### src/rtl/fifo_pkg.sv
// Shared constants and types for the read-side FIFO consumer.
// LANES_W sizes the lane counter; KEEP_FULL is the keep mask of a complete word.
package fifo_pkg;

  localparam int DATASIZE = 8;
  localparam int ADDRSIZE = 4;
  localparam int LANES    = 4;
  localparam int LANES_W  = $clog2(LANES);

  localparam logic [LANES-1:0] KEEP_FULL = {LANES{1'b1}};

  typedef enum logic {
    FILL  = 1'b0,
    FLUSH = 1'b1
  } state_t;

endpackage

### src/rtl/rd_out_reg.sv
// Single-entry valid/ready output register.
// A load always wins over a handshake, so back-to-back words keep valid high.
module rd_out_reg #(
  parameter int DW = 32,
  parameter int KW = 4
) (
  input  logic          clk,
  input  logic          rst_n,
  input  logic          load_i,
  input  logic [DW-1:0] data_i,
  input  logic [KW-1:0] keep_i,
  input  logic          ready_i,
  output logic          valid_o,
  output logic [DW-1:0] data_o,
  output logic [KW-1:0] keep_o,
  output logic          free_o
);

  logic          valid_q;
  logic [DW-1:0] data_q;
  logic [KW-1:0] keep_q;

  assign free_o  = !valid_q || ready_i;
  assign valid_o = valid_q;
  assign data_o  = data_q;
  assign keep_o  = keep_q;

  always_ff @(posedge clk or negedge rst_n) begin
    if (!rst_n) begin
      valid_q <= 1'b0;
      data_q  <= '0;
      keep_q  <= '0;
    end else if (load_i) begin
      valid_q <= 1'b1;
      data_q  <= data_i;
      keep_q  <= keep_i;
    end else if (ready_i) begin
      valid_q <= 1'b0;
    end
  end

endmodule

### src/rtl/fifo_rd_packer.sv
// Pops FIFO entries and packs LANES of them into one wide word, first-popped in lane 0.
// A flush request emits the partial word with a lane-keep mask.
module fifo_rd_packer
  import fifo_pkg::*;
#(
  parameter int DATASIZE = fifo_pkg::DATASIZE,
  parameter int LANES    = fifo_pkg::LANES
) (
  input  logic                      rclk,
  input  logic                      rrst_n,
  input  logic                      rempty,
  input  logic [DATASIZE-1:0]       rdata,
  output logic                      rinc,
  input  logic                      flush,
  output logic                      out_valid,
  input  logic                      out_ready,
  output logic [DATASIZE*LANES-1:0] out_data,
  output logic [LANES-1:0]          out_keep
);

  localparam int CW = $clog2(LANES);
  localparam int W  = DATASIZE * LANES;
  localparam int AW = DATASIZE * (LANES - 1);
  localparam logic [CW-1:0] CNT_LAST = CW'(LANES - 1);

  state_t                state_q;
  logic [CW-1:0]         cnt_q;
  logic [AW-1:0]         acc_q;
  logic                  flush_pend_q;

  logic                  out_free;
  logic                  cnt_last;
  logic                  cnt_zero;
  logic                  word_done;
  logic                  flush_req;
  logic                  flush_emit;
  logic                  load;
  logic [W-1:0]          load_data;
  logic [LANES-1:0]      load_keep;
  logic [LANES-1:0]      part_keep;
  logic [W-1:0]          part_data;

  assign cnt_last = (cnt_q == CNT_LAST);
  assign cnt_zero = (cnt_q == '0);

  // Completing a word is only allowed when the output register can take it.
  assign rinc       = rrst_n && (state_q == FILL) && !rempty && !(cnt_last && !out_free);
  assign word_done  = rinc && cnt_last;
  assign flush_req  = flush_pend_q || flush;
  assign flush_emit = (state_q == FLUSH) && !cnt_zero && out_free;

  genvar gi;
  generate
    for (gi = 0; gi < LANES; gi++) begin : g_lane
      assign part_keep[gi] = (CW'(gi) < cnt_q);
      if (gi < LANES - 1) begin : g_acc
        assign part_data[gi*DATASIZE +: DATASIZE] =
          acc_q[gi*DATASIZE +: DATASIZE] & {DATASIZE{part_keep[gi]}};
      end else begin : g_top
        assign part_data[gi*DATASIZE +: DATASIZE] = '0;
      end
    end
  endgenerate

  assign load      = word_done || flush_emit;
  assign load_data = word_done ? {rdata, acc_q} : part_data;
  assign load_keep = word_done ? {LANES{1'b1}} : part_keep;

  always_ff @(posedge rclk or negedge rrst_n) begin
    if (!rrst_n) begin
      state_q      <= FILL;
      cnt_q        <= '0;
      acc_q        <= '0;
      flush_pend_q <= 1'b0;
    end else begin
      case (state_q)
        FILL: begin
          if (rinc) begin
            if (cnt_last) begin
              cnt_q <= '0;
              acc_q <= '0;
            end else begin
              for (int i = 0; i < LANES - 1; i++) begin
                if (cnt_q == CW'(i)) acc_q[i*DATASIZE +: DATASIZE] <= rdata;
              end
              cnt_q <= cnt_q + CW'(1);
            end
          end
          // A word completing on this edge empties the accumulator; the flush stays pending.
          if (flush_req) begin
            flush_pend_q <= 1'b1;
            if (!word_done) state_q <= FLUSH;
          end
        end
        FLUSH: begin
          if (cnt_zero) begin
            flush_pend_q <= 1'b0;
            state_q      <= FILL;
          end else if (out_free) begin
            cnt_q        <= '0;
            acc_q        <= '0;
            flush_pend_q <= 1'b0;
            state_q      <= FILL;
          end
        end
        default: state_q <= FILL;
      endcase
    end
  end

  rd_out_reg #(
    .DW(W),
    .KW(LANES)
  ) u_out_reg (
    .clk     (rclk),
    .rst_n   (rrst_n),
    .load_i  (load),
    .data_i  (load_data),
    .keep_i  (load_keep),
    .ready_i (out_ready),
    .valid_o (out_valid),
    .data_o  (out_data),
    .keep_o  (out_keep),
    .free_o  (out_free)
  );

endmodule

### config.mk
export PLATFORM = ihp-sg13g2
export DESIGN_NAME = fifo_rd_packer
export DESIGN_NICKNAME = d
export VERILOG_FILES = /design/src/rtl/fifo_pkg.sv /design/src/rtl/rd_out_reg.sv /design/src/rtl/fifo_rd_packer.sv
export SDC_FILE = /design/constraint.sdc
export NUM_CORES = 1
export LEC_CHECK = 0
export ABC_AREA = 0
export BUFFER_PORTS_ARGS = -buffer_cell sg13g2_buf_2
export CORE_MARGIN = 30
export CORE_UTILIZATION = 30
export DETAILED_ROUTE_END_ITERATION = 8
export PLACE_DENSITY = 0.49
export SYNTH_ARGS = -nofsm -noshare
export SYNTH_HDL_FRONTEND = slang
export SYNTH_SLANG_ARGS = --single-unit
### constraint.sdc
create_clock -name rclk -period 1.78 [get_ports rclk]
set_clock_uncertainty 0.2 [all_clocks]
set_input_delay 0.089 -clock rclk [delete_from_list [all_inputs] [get_ports rclk]]
set_output_delay 0.089 -clock rclk [all_outputs]
set_load 0.02 [all_outputs]
# After elaboration in Yosys (flattened, before gate mapping)
# Cells that the tools add are included.
totals:
  word_cells: 76
  out_inout_bits: 38
  ff_bits: 65
classes:
  reduce_logical: 22
  bitwise_logic: 4
  addsub: 1
  mux: 26
  order_cmp: 3
  eq_ne: 11
ops:
  columns: ["op", "count"]
  rows:
  - ["$mux W24", 4]
  - ["$pmux W24 S2", 1]
  - ["$mux W32", 1]
  - ["$and A8 B8 Y8", 3]
  - ["$mux W8", 3]
  - ["$reduce_and A4 Y1", 3]
  - ["$mux W1", 9]
  - ["$mux W2", 4]
  - ["$logic_and A1 B1 Y1", 7]
  - ["$ne A2 B2 Y1 const B", 3]
  - ["$ne A3 B2 Y1 const B", 2]
  - ["$logic_not A1 Y1", 5]
  - ["$eq A2 B2 Y1 const B", 2]
  - ["$lt A1 B2 Y1 const A", 2]
  - ["$mux W4", 1]
  - ["$pmux W1 S2", 2]
  - ["$pmux W2 S2", 1]
  - ["$logic_or A1 B1 Y1", 3]
  - ["$ne A3 B1 Y1 const B", 1]
  - ["$ne A3 B3 Y1 const B", 1]
  - ["$reduce_and A3 Y1", 1]
  - ["$add A2 B1 Y2 const B", 1]
  - ["$eq A2 B1 Y1 const B", 1]
  - ["$logic_not A2 Y1", 1]
  - ["5 further kinds", 5]

# Depth between registers and ports, before layout
# Gate-level depths: netlist of run 1.
logic_depth:
  depth_word: 10
  depth_mapped: 7
  ltp_nobuf: 5

# Modules after synthesis
# From an unflattened synthesis of run 1, not the netlist that was laid out.
unflattened:
  cells_unflattened: 228
  area_unflattened_um2: 5377.8
by_module_without_submodules:
  columns: ["module", "n_inst", "cells_each", "area_per_inst_um2"]
  rows:
  - ["fifo_rd_packer", 1, 149, 2699.7]
  - ["rd_out_reg", 1, 79, 2678.1]

# Worst setup path after synthesis of run 1
# Ideal clock, no wire load.
synth_path:
  kind: "flip-flop to flip-flop"
  start: "register cnt_q[0]"
  end: "register u_out_reg.data_q[2] (netlist: u_out_reg.data_o[2])"
  path_stages_with_launch: 7
  slack_ps: 555
  t_required_ps: 1458
  setup_ps: 122
  path_buffers: 2
  arrival_time_ps: 902
  period_less_slack_ps: 1225
  cell_sequence: "dfrbpq_1 -> buf_8 -> o21ai_1 -> o21ai_1 -> nand2_2 -> buf_8 -> mux2_1"
synth_between:
  elab_chain_cells: 6
  word_cells_on_any_way: 13
  classes_between: "order compare (1); eq/ne (1); mux (1); bitwise (1); reduce/logical (9)"
synth_rtl:
  columns: ["element", "line_no", "text"]
  rows:
  - ["start: declaration", "fifo_rd_packer.sv:27", "logic [CW-1:0] cnt_q;"]
  - ["start signal: assignment", "fifo_rd_packer.sv:86", "cnt_q <= cnt_q + CW'(1);"]
  - ["$eq A2 B2 Y1", "fifo_rd_packer.sv:43", "assign cnt_last = (cnt_q == CNT_LAST);"]
  - ["$logic_and A1 B1 Y1", "fifo_rd_packer.sv:47", "assign rinc = rrst_n && (state_q == FILL) && !rempty && !(cnt_last && !out_free);"]
  - ["$logic_not A1 Y1", "fifo_rd_packer.sv:47", null]
  - ["$logic_and A1 B1 Y1", "fifo_rd_packer.sv:47", null]
  - ["$logic_and A1 B1 Y1", "fifo_rd_packer.sv:48", "assign word_done = rinc && cnt_last;"]
  - ["$mux W32 or $logic_or A1 B1 Y1 (tied branches)", "fifo_rd_packer.sv:66, fifo_rd_packer.sv:65", null]
  - ["end signal: assignment", "rd_out_reg.sv:35", "data_q <= data_i;"]
  - ["end: declaration", "rd_out_reg.sv:20", "logic [DW-1:0] data_q;"]
# Parallel ways exist; a longest one is shown, timed or not.
# A chain may end at the register's enable or synchronous reset.

# Final worst setup path of run 1
layout_path:
  start: "register cnt_q[1]"
  end: "register acc_q[16]"
layout_between:
  elab_chain_cells: 6
  word_cells_on_any_way: 13
  classes_between: "eq/ne (5); mux (3); reduce/logical (5)"
layout_rtl:
  columns: ["element", "line_no", "text"]
  rows:
  - ["$eq A2 B2 Y1", "fifo_rd_packer.sv:43", null]
  - ["$logic_and A1 B1 Y1", "fifo_rd_packer.sv:47", null]
  - ["$logic_not A1 Y1", "fifo_rd_packer.sv:47", null]
  - ["$logic_and A1 B1 Y1", "fifo_rd_packer.sv:47", null]
  - ["$ne A2 B2 Y1 (no line)", null, null]
  - ["$reduce_and A4 Y1 (no line)", null, null]
  - ["end signal: indexed assignment", "fifo_rd_packer.sv:84", "if (cnt_q == CW'(i)) acc_q[i*DATASIZE +: DATASIZE] <= rdata;"]
  - ["end: declaration", "fifo_rd_packer.sv:28", "logic [AW-1:0] acc_q;"]
# Parallel ways exist; a longest one is shown, timed or not. The select of a mux whose other input is x is not followed.

==> results.md, run 1 <==
Setup path:
- The biggest fanout along the worst timing path is 8.
- In this design, the stage delay of the slowest critical-path cell is 0.43 ns.
- The launching element type of the critical path is a flip-flop.
- Traced cell by cell, the critical path runs through nand2_2, and3_1, o21ai_1, buf_1, a22oi_1, dlygate4sd3_1, inv_1.
- The dominant delay contributor by cell family on the critical path is buffers and inverters.
- The critical path in this run is classified as flip-flop to flip-flop.
- The number of buffers and inverters on the critical path is 3.
- The endpoint type of the worst setup path is a flip-flop.
- Among all stages on the critical path, the largest delay is contributed by dlygate4sd3_1.
- Tracing the worst setup path back leads to its startpoint at cnt_q[1]$_DFFE_PN0P_.
- The required time of the critical path is 1.79 ns.
- The endpoint arrival time on the critical path is 1.73 ns.
- In this run the critical register-to-register path is launched from cnt_q[1]$_DFFE_PN0P_.

Timing:
- Setup total negative slack on the finished layout was measured at 0 ns.
- The worst-margin pin slew is 0.431 ns.
- Subtracting the final worst setup slack from the clock period gives 1.71 ns.
- The number of slew-limit violations in the final report is 0.
- The number of hold violations in the final report came to 0.
- The minimum setup slack in the final design is 0.0682 ns.
- The fraction of the cycle the final worst path needs is 96.2%.
- The number of max-fanout violations in the final report is 1.
- The relative slew slack is 82.8%.
- Setup repair after global routing could not meet its margin everywhere.
- The worst-case hold slack is 0.0793 ns.
- The final number of setup-violating endpoints is 0.
- For this run, the top clock speed supported by timing is 584 MHz.

Route:
- Dividing the detail-routed wire length by the instance count gives 28.6 um.
- The starting DRC count in detailed routing is 49.
- In the routed design, unresolved DRC markers number 0.
- The Metal2 wire length is 5330 um.
- The remaining antenna violation count after routing is 0.
- The routed wire length on Metal3 is 4700 um.
- The count of TritonRoute iterations in the first routing pass is 4.
- Summed over all nets, wire length on Metal4 after detailed routing comes to 61 um.
- The routed wire length is 10100 um.
- The total via count in the routed design is 1969.
- After detailed routing, the number of vias per cell comes to 5.58.

Pwr:
- Registers are responsible for 53.1% of the overall power.
- Power spread over the standard cell area amounts to 845 nW/um2.
- The switching power share of the total is 24.3%.
- Combinational logic is responsible for 25.6% of the overall power.
- The internal power contribution is 0.00404 W.
- The leakage component of the power is 637 nW.
- The share of total power in the clock network is 21.3%.
- The total net switching power is 0.00129 W.
- The worst-case IR drop observed on VDD is 6710 uV.

GRT:
- Entering global routing, the biggest net connects 17 pins.
- The first global-routing pass estimated 15300 um of wire.
- The global-route total usage across every layer is 3.96%.
- The number of global-route vias before repair is 2176.
- The global-route congestion overflow total is 0.
- The number of antenna violations at the first check in global routing is 0.

Place:
- Before CTS, the worst setup slack after placement is 0.342 ns.
- The final weighted congestion in routability-driven placement is 0.498.
- The half-perimeter wire length of the detailed placement result is 7610 um.
- In this run the tool buffered the top-level ports with 50 buffer cells.
- In this run, placement finished with an instance count of 295.

Floorplanning:
- The row count is 33.
- The die extent in y is 188 um.
- Across the placement rows, the number of tap cells is 0.
- Pin placement for this block handled 51 I/O pins.
- The floorplan step defined a die boundary enclosing 35500 um2.
- The total area inside the core boundary comes to 15900 um2.
- The die is 188 um wide.
- The initial utilization of the core area, before any placement, comes to 31.0%.

Clock network:
- TritonCTS created 17 clock buffers.
- The insertion delay of the later-clocked pin in the worst-skew pair is 0.33 ns.
- The count of H-tree levels built during CTS is 4.
- Clock-pin slew was measured on the worst setup and hold paths at 0.03 ns.
- The TritonCTS clock tree is done.
- The root cell of the clock tree is buf_4.
- The clock drives 65 sinks.
- The maximum root-to-sink buffer count is 2.

Synthesis:
- For this run, the leading register cell type out of synthesis is dfrbpq_1.
- The number of nets handed over by synthesis was 240.
- The count of warnings emitted by yosys is 1.
- After synthesis the netlist holds a flip-flop and latch count of 65.
- The average cell area after synthesis is 21.8 um2.
- The number of unique standard cell types used by synthesis is 24.
- The cell area after technology mapping is 4940 um2.
- The instance count of the mapped netlist is 227.
- The share of the Yosys chip area taken by registers is 64.5%.

Min path:
- The launch point of the worst hold path is u_out_reg.data_o[14]$_DFFE_PN0P_.
- The worst hold path belongs to the class flip-flop to flip-flop.

Run:
- The number of maximum-capacitance violations is 0.

Final layout:
- Leaving out fill and tap cells, the most frequent cell in the layout is dfrbpq_1.
- The net count reported at finish is 353.
- The post-layout utilization of the core is 39.6%.
- Fill cells in the final layout number 1002.
- For this run, the number of standard cells in the final layout without fillers is 353.
- The total inserted antenna cells is 0.
- The fraction of layout cells with a size suffix above 1 is 23.5%.
- The synthesis-to-layout area growth is 27.8%.
- In the layout the commonest cells are 65 x dfrbpq_1, 53 x buf_2, 42 x inv_1.

Run status:
- The flow ran to the end, but the final reports show violations.
- The final reports fail on fanout limit.
## sequential cells by signal, indices dropped and copies added, names as in the netlist
signal / flops
acc_q: 24
cnt_q: 2
flush_pend_q: 1
state_q: 1
u_out_reg.data_o: 32
u_out_reg.keep_o: 4
u_out_reg.valid_o: 1
## layout make-up
cell class / instances / area [um2] / area share [%]
timing repair buffer: 103 / 1070 / 16.9
sequential: 65 / 3180 / 50.4
clock buffer: 17 / 392 / 6.21
clock inverter: 15 / 81.6 / 1.29
inverter: 27 / 147 / 2.33
multi-input combinational: 126 / 1440 / 22.9
## Yosys cell counts (3+ instances only)
master,count,share of area [%]
a21oi_2,3,0.88
dfrbpq_1,65,64
nand2_1,17,2.5
nand2b_1,5,0.92
o21ai_1,15,2.8
a22oi_1,24,5.3
nor2_1,6,0.88
buf_8,6,2.9
mux2_1,24,8.8
inv_1,27,3.0
a21o_1,3,0.77
a21oi_1,6,1.1
and2_1,9,1.7
## power groups by stage
| stage | logic (W) | clock network, W | registers [W] |
|---|---|---|---|
| 3_5_place_dp | 0.00124 | 0 | 0.00286 |
| 2_1_floorplan | 0.000804 | 0 | 0.00292 |
| 6_report | 0.00137 | 0.00114 | 0.00283 |
| 5_1_grt | 0.00150 | 0.00122 | 0.00287 |
| 4_1_cts | 0.00134 | 0.00116 | 0.00284 |
| 3_3_place_gp | 0.00124 | 0 | 0.00285 |
## path summary, 6_finish.rpt
kind	endpoint	slack [ns]	cells after the start
hold / removal	u_out_reg.data_o[14]$_DFFE_PN0P_	0.08	2
hold reg to reg	u_out_reg.data_o[14]$_DFFE_PN0P_	0.08	2
setup reg to reg	acc_q[16]$_DFFE_PN0P_	0.07	7
setup / recovery	acc_q[16]$_DFFE_PN0P_	0.07	7
max in group asynchronous	u_out_reg.data_o[7]$_DFFE_PN0P_	0.39	6
min in group asynchronous	u_out_reg.keep_o[1]$_DFFE_PN0P_	0.16	2
## worst register-to-register path, delay by kind of cell, from the launching register on
| family | cells | stage delay, ns |
|---|---|---|
| AO/OA/AOI/OAI | 2 | 0.21 |
| buffers and inverters | 3 | 0.67 |
| flip-flops | 1 | 0.27 |
| AND/OR/NAND/NOR | 2 | 0.25 |
## cells by family after synthesis
| family | Yosys count | synth area share [%] |
|---|---|---|
| multiplexers | 24 | 8.82 |
| XOR/XNOR | 1 | 0.294 |
| buffers and inverters | 36 | 6.32 |
| AND/OR/NAND/NOR | 50 | 9.30 |
| flip-flops | 65 | 64.5 |
| AO/OA/AOI/OAI | 51 | 10.8 |
## per-stage QoR
step | area, um2 | total power [W]
6_report | 6310 | 0.00533
4_1_cts | 6260 | 0.00534
5_1_grt | 6310 | 0.00560
3_5_place_dp | 5440 | 0.00410
3_3_place_gp | 5440 | 0.00410
2_1_floorplan | 4940 | 0.00372
## routing by layer
metal / track usage, % / part of all wire [%] / vias to the layer above
Metal2: 9.50 / 53 / 887
Metal4: 0 / 0.60 / 0
Metal5: 0 / 0 / -
Metal3: 6.64 / 47 / 13
Metal1: - / - / 1069
## repair_timing
action	in CTS	in global routing
setup buffers	0	5
hold buffers	21	0
resized for setup	0	4
hold endpoints to repair	46	0
setup endpoints to repair	0	43
Power figures use the tool's default switching activity.
==> run 2: changes to the inputs <==
- GPL_TIMING_DRIVEN: not set -> 0
- PLACE_DENSITY: 0.49 -> 0.51
- clock period: 1.78 -> 1.55 ns (I/O delays scaled with it)
==> run 2 against run 1 <==
The flow finishes with violations (hold timing, fanout limit). Highest routed layer unchanged. Flip-flop and latch count is the same. Largest cell class unchanged. First-iteration DRC count increased by 18%. Core utilization grew 0.26 points. Sequential power is 14% higher. Via count grew 0.71%. Final cell count decreased by 1.4%. Critical path depth down 2. Routed wire length rose by 3.9%. Critical path type unchanged. Clock power rose by 15%.
==> results.md, run 2 (synthesized netlist as in run 1, its figures left out) <==
Route:
- The routed wire length on Metal3 is 5000 um.
- The routed length on Metal4 is 35 um.
- The pre-antenna-repair detailed-routing pass consisted of 4 iterations.
- The total via count in the routed design is 1983.
- In the routed design, unresolved DRC markers number 0.
- The remaining antenna violation count after routing is 0.
- The Metal2 wire length is 5450 um.
- The starting DRC count in detailed routing is 58.
- Dividing the detail-routed via count by the number of cells gives 5.70.
- Dividing the detail-routed wire length by the instance count gives 30.1 um.
- The routed wire length is 10500 um.

GRT:
- Entering global routing, the biggest net connects 17 pins.
- The global-route congestion overflow total is 0.
- The number of antenna violations at the first check in global routing is 0.
- The first global-routing pass estimated 15900 um of wire.
- In the global route stage, overall resource usage came out at 4.12%.
- The number of global-route vias before repair is 2228.

Final layout:
- Of the cells placed in the final design, the portion with a size suffix greater than 1 is 27.9%.
- The total inserted antenna cells is 0.
- With fillers left out, the area of the finished cells amounts to 6350 um2.
- Once layout is complete, the utilization of the core stands at 39.9%.
- Compared with the post-synthesis result, the final layout area differs by 28.7%.
- In the layout the commonest cells are 65 x dfrbpq_1, 54 x buf_2, 42 x inv_1.
- The register with the most flip-flops in the layout has 32 of them.
- After the last flow step, the layout net total stands at 348.
- Leaving out fill and tap cells, the most frequent cell in the layout is dfrbpq_1.

Pwr:
- Across the VDD grid, the largest voltage drop is 10100 uV.
- For this design the ratio of total power to cell area is 982 nW/um2.
- The power consumption is 0.00624 W.
- The leakage component of the power is 638 nW.

Clock network:
- After clock tree synthesis, the clock-pin slew on the worst setup and hold paths is 0.03 ns.
- The cell sitting at the root of the clock tree is a buf_4.
- Clock tree synthesis found a total of 65 sinks.
- At the later pin of the worst-skew pair, clock insertion delay measures 0.34 ns.
- The count of H-tree levels built during CTS is 4.
- The number of clock buffers inserted by TritonCTS is 17.
- The maximum root-to-sink buffer count is 2.
- The TritonCTS clock tree is done.

Floorplanning:
- In this run the core area contains 33 standard-cell rows.
- The total core area is 15900 um2.
- The width of the die is 188 um.
- The initial core utilization is 31.0%.
- The die extent in y is 188 um.
- Tap insertion was completed with 0 tapcells.
- The die covers 35500 um2.
- The number of ports placed on the die boundary is 51.

Setup path:
- STA classifies the critical path startpoint as a flip-flop.
- The signal on the critical path passes through buf_2, buf_1, nor4_2, dlygate4sd3_1, nand2b_1.
- The kind of critical path is flip-flop to flip-flop.
- Data on the critical path is required at its endpoint by 1.57 ns.
- The worst setup path is captured at a flip-flop.
- The delay of the slowest critical-path stage is 0.42 ns.
- The biggest fanout along the worst timing path is 8.
- The endpoint arrival time on the critical path is 1.46 ns.
- The critical path's slowest cell is dlygate4sd3_1.

Timing:
- The relative slew slack is 83.3%.
- The total negative setup slack is 0 ns.
- The number of slew-limit violations in the final report is 0.
- The number of max-fanout violations in the final report is 1.
- Setup violations remaining at the end of the flow were counted as 0.
- After layout, the worst path uses 93.1% of the clock period.
- Hold timing on the final database bottoms out at a slack of -0.0140 ns.
- The highest clock rate is 693 MHz.
- The number of hold violations in the final report was 2.
- Setup repair after global routing left no endpoint under its margin.
- For the pin with the worst max-slew slack, the measured transition is 0.419 ns.
- The worst path in the final design needs a cycle of 1.44 ns, including I/O delays and setup.

Place:
- Input and output buffers added on the ports amount to 50.
- The final weighted congestion in routability-driven placement is 0.503.
- In this run the cell area measured after placement is 5540 um2.
- The wire-length estimate of the detail-placed layout is 7960 um.

Run status:
- The final reports fail on hold timing, fanout limit.
- The flow ran to the end, but the final reports show violations.

Run:
- The number of maximum-capacitance violations is 0.

Min path:
- The class of the worst hold path is input pin to async pin.
## run 2: through the flow
step / setup WS (ns) / instances
floorplan: 0.325 / 227
global placement: -0.813 / 277
detailed placement: -0.345 / 297
CTS: 0.000337 / 347
global route: 0.0216 / 348
finish: 0.108 / 348
## run 2: layout make-up
class	instances	area, um2
fillers	995	9570
flip-flops and latches	65	3180
multi-input cells	126	1460
repair buffers	89	929
clock buffers	17	392
plain buffers	9	165
inverters	27	147
clock inverters	15	81.6
## run 2: worst paths after layout
check | from | depth (start not counted) | slack (ns) | end
worst max-delay path | state_q$_DFF_PN0_ | 5 | 0.11 | u_out_reg.keep_o[3]$_DFFE_PN0P_
worst min-delay path | rrst_n | 3 | -0.01 | u_out_reg.keep_o[2]$_DFFE_PN0P_
worst max register to register | state_q$_DFF_PN0_ | 5 | 0.11 | u_out_reg.keep_o[3]$_DFFE_PN0P_
worst min register to register | u_out_reg.keep_o[0]$_DFFE_PN0P_ | 1 | 0.08 | u_out_reg.keep_o[0]$_DFFE_PN0P_
max in group asynchronous | rrst_n | 5 | 0.47 | u_out_reg.data_o[17]$_DFFE_PN0P_
min in group rclk | u_out_reg.keep_o[0]$_DFFE_PN0P_ | 1 | 0.08 | u_out_reg.keep_o[0]$_DFFE_PN0P_
## run 2: critical path: cells and delay by family, from the launching register on
family                 cells  cell delay [ns]
buffers and inverters      3             0.68
and+or+nand+nor            2             0.24
DFF                        1             0.21
## run 2: timing repair
action                                  in CTS  in global routing
gates resized for setup                      4                  8
hold endpoints to repair                    40                  0
hold buffers                                13                  0
pin swaps                                    2                  2
endpoints found under the setup margin      42                 54
setup buffers                                5                  1
## run 2: where the power goes
part           internal, W  switching (W)  total [W]
Sequential         0.00305       0.000179    0.00323
Combinational     0.000875       0.000834    0.00171
Clock             0.000807       0.000500    0.00131
## run 2: layer usage
layer | part of all wire [%] | vias up | global-route usage, %
Metal1 | - | 1061 | -
Metal5 | 0 | - | 0
Metal4 | 0.33 | 0 | 0
Metal3 | 48 | 11 | 7.16
Metal2 | 52 | 911 | 9.58
==> run 3: changes to the inputs <==
- PLACE_DENSITY: 0.51 -> 0.5
- SYNTH_HIERARCHICAL: not set -> 1
==> run 3 against run 2 <==
The flow finishes with violations (fanout limit). Global-route usage grew 0.20 points. Critical path type unchanged. Combinational power grew 22%. Fmax shrank 1.1%. Routed wire length grew 10%. Core utilization grew 0.27 points. Synthesized area grew 8.9%. Sequential share of layout area shrank 5.2 points. Setup slack lost 0.016 ns. Critical endpoint is now u_out_reg/data_o[28]$_DFFE_PN0P_. First-iteration DRC count is the same. Cell area grew 12%. Count of clock-buffer cells in the layout is the same.
==> results.md, run 3 <==
Final layout:
- The total inserted antenna cells is 0.
- The post-layout instance count excluding filler cells is 368.
- Cells fill 40.2% of the core in the end.
- The register with the most flip-flops in the layout has 32 of them.
- The filler cells instantiated in the layout total 1087.
- Leaving out fill and tap cells, the most frequent cells in the layout are 63 x dfrbpq_1, 59 x buf_2, 45 x mux2_1.
- For this run, the post-layout net count is 368.
- Relative to the synthesized area, the layout overhead comes to 31.8%.
- Leaving out fill and tap cells, the most frequent cell in the layout is dfrbpq_1.
- The post-route netlist has 29.9% of its cells at a drive strength greater than 1.

Synthesis:
- The cell taking the most area after synthesis is dfrbpq_1.
- The cell area after technology mapping is 5380 um2.
- The net count after synthesis is 241.
- The average cell area after synthesis is 23.6 um2.
- The instance count of the mapped netlist is 228.
- Counting flops and latches in the post-synthesis netlist gives 65.
- For this run, the leading register cell type out of synthesis is dfrbpq_1.
- The share of the synthesized area in the top cell type is 59.2%.
- Sorting the synthesized cells by area gives the leading types as dfrbpq_1 59%, mux2_1 15%, and2_1 7.1%.
- The number of unique standard cell types used by synthesis is 29.
- After synthesis, the most frequently instantiated cells are 65 x dfrbpq_1, 45 x mux2_1, 42 x and2_1.
- For this run, the number of Yosys warnings is 4.
- The part of the Yosys area used for sequential elements is 59.2%.
- dfrbpq_1 is the most common cell in the netlist.

Floorplanning:
- In this run the horizontal extent of the chip is 194 um.
- The die extent in y is 194 um.
- The initial utilization of the core area, before any placement, comes to 30.5%.
- The region available for standard cell placement spans 17700 um2.
- The flow inserted 0 tap cells.
- The number of ports placed on the die boundary is 51.
- The floorplan has 35 rows.
- The die covers 37600 um2.

Place:
- The number of placed instances, taps included, is 299.
- The worst-case setup slack after placement is -1.59 ns.
- Input and output buffers added on the ports amount to 50.
- The half-perimeter wire length of the detailed placement result is 8430 um.
- Routability-driven placement finished with a final weighted congestion of 0.502.

Pwr:
- Overall power consumption after layout is estimated at 0.00654 W.
- The ratio of total power to cell area is 922 nW/um2.
- In this run the static leakage power is 715 nW.
- The peak supply drop is 10400 uV.

GRT:
- The global-route congestion overflow total is 0.
- The wire length of the first global-routing pass is 17100 um.
- The pin count of the biggest net entering global routing is 17.
- The number of antenna violations at the first check in global routing is 0.
- In the global route stage, overall resource usage came out at 4.33%.
- The number of global-route vias before repair is 2299.

Clock network:
- The root cell of the clock tree is buf_4.
- The insertion delay of the later-clocked pin in the worst-skew pair is 0.33 ns.
- Clock tree synthesis inserted a total of 17 buffers.
- The H-tree was split into 4 levels.
- After clock tree synthesis, the clock-pin slew on the worst setup and hold paths is 0.03 ns.
- TritonCTS built the clock tree.
- The clock passes through at most 2 buffers.
- The total clock sinks is 65.

Setup path:
- The endpoint type of the worst setup path is a flip-flop.
- The worst setup path is launched from a flip-flop.
- The worst register-to-register path has a setup slack of 0.09 ns.
- The kind of critical path is flip-flop to flip-flop.
- The logic depth of the worst register-to-register path is 10.
- The required time of the critical path is 1.56 ns.
- The endpoint arrival time on the critical path is 1.47 ns.
- The biggest fanout along the worst timing path is 8.
- The startpoint of the worst-slack reg-to-reg timing path is u_out_reg/valid_o$_DFFE_PN0P_.
- The worst flop-to-flop path endpoint is u_out_reg/data_o[28]$_DFFE_PN0P_.

Timing:
- At the pin with the least slew margin, the transition time is 0.252 ns.
- The final number of setup-violating endpoints is 0.
- The number of slew-limit violations in the final report is 0.
- Setup repair after global routing left no endpoint under its margin.
- The fraction of the cycle the final worst path needs is 94.1%.
- The number of hold violations in the final report came to 0.
- The highest clock rate is 686 MHz.
- The number of max-fanout violations in the final report is 1.
- The relative slew slack is 89.9%.
- After layout, the minimum clock period comes to 1.46 ns.
- In the post-route analysis, the smallest setup slack over all paths is 0.0913 ns.
- The total negative setup slack is 0 ns.

Route:
- The remaining antenna violation count after routing is 0.
- In the routed design, unresolved DRC markers number 0.
- For this block, the initial DRC count from the detailed router was 58.
- For this run, the detailed router's first-pass iteration total came to 4.
- The number of vias per cell is 5.51.
- Dividing the detail-routed wire length by the instance count gives 31.4 um.
- For this block, the via count after detailed routing is 2029.
- The routed design has 11600 um of wire.

Run:
- The tool flagged a number of max-cap violations equal to 0.

Run status:
- The run finished, with violations left.
- The final reports fail on fanout limit.

Min path:
- The class of the worst hold path is input pin to async pin.
## run 3: cell types whose count changed in the layout (fill, tap and decap cells not counted), moves of 6 or more
| cell | before | now |
|---|---|---|
| nand2_1 | 17 | 1 |
| a22oi_1 | 24 | 3 |
| mux2_1 | 24 | 45 |
| o21ai_1 | 15 | 5 |
| mux2_2 | 0 | 7 |
| a21o_1 | 3 | 9 |
| buf_16 | 0 | 7 |
| buf_1 | 18 | 33 |
| nor2b_1 | 0 | 11 |
| and2_1 | 9 | 42 |
| inv_1 | 42 | 17 |
## run 3: final cells by class
type,count,area [um2],area share (%)
Inverter,3,21.8,0.307
Multi-Input combinational cell,145,1870,26.4
Sequential cell,65,3190,45.0
Buffer,13,263,3.71
Clock inverter,15,81.6,1.15
Clock buffer,17,392,5.53
Timing Repair Buffer,110,1280,18.0
## run 3: logic make-up (layout without fill, tap and decap cells)
logic type	Yosys count	after routing	synth area share [%]
AND/OR/NAND/NOR	71	71	12.0
flip-flops	65	65	59.2
multiplexers	52	52	17.8
AO/OA/AOI/OAI	21	21	4.52
buffers and inverters	18	158	6.17
XOR/XNOR	1	1	0.270
## run 3: repair_timing
action / 4_1_cts / 5_1_grt
setup endpoints to repair: 38 / 32
pin swaps: 1 / 1
resized for setup: 37 / 6
endpoints found under the hold margin: 51 / 0
setup buffers: 29 / 0
cloned: 0 / 0
hold buffers: 14 / 0
## run 3: how the worst max path moves through the flow
stage                                             start                               end  slack (ns)  cells after the start
after floorplan           u_out_reg/valid_o$_DFFE_PN0P_  u_out_reg/data_o[10]$_DFFE_PN0P_        0.08                      8
after global placement                           rrst_n  u_out_reg/data_o[23]$_DFFE_PN0P_       -0.82                      8
after detailed placement                         rrst_n  u_out_reg/data_o[25]$_DFFE_PN0P_       -1.59                     14
after CTS                 u_out_reg/valid_o$_DFFE_PN0P_   u_out_reg/data_o[6]$_DFFE_PN0P_     -0.0006                     11
after global routing                  state_q$_DFF_PN0_                              rinc       0.001                      6
final                     u_out_reg/valid_o$_DFFE_PN0P_  u_out_reg/data_o[28]$_DFFE_PN0P_        0.09                     10
## run 3: through the flow
step           hold slack (ns)  cell area [um2]
3_3_place_gp            0.0905             5830
5_1_grt                 0.0714             7090
2_1_floorplan          -0.0255             5380
4_1_cts                 0.0681             7130
3_5_place_dp            0.0840             5980
6_report                0.0594             7090
## run 3: worst max-delay path: stages (launching register included)
cell and delay, ns:
dfrbpq_2 0.19, nand2b_1 0.05, buf_2 0.09, buf_8 0.07
and4_2 0.19, buf_8 0.08, a21o_2 0.09, buf_16 0.09
buf_16 0.07, buf_16 0.07, mux2_1 0.16
## run 3: per-layer routing
metal	GRT usage, %	vias to the layer above	share of wire (%)	wire (um)
Metal2	10.4	910	52	6060
Metal1	-	1094	-	-
Metal5	0	-	0	0
Metal4	0	0	1.3	154
Metal3	7.22	25	46	5330
## run 3: power breakdown
part           switching, W  internal [W]
clock network      0.000500      0.000806
logic              0.000855       0.00124
registers          0.000146       0.00299
total               0.00150       0.00503
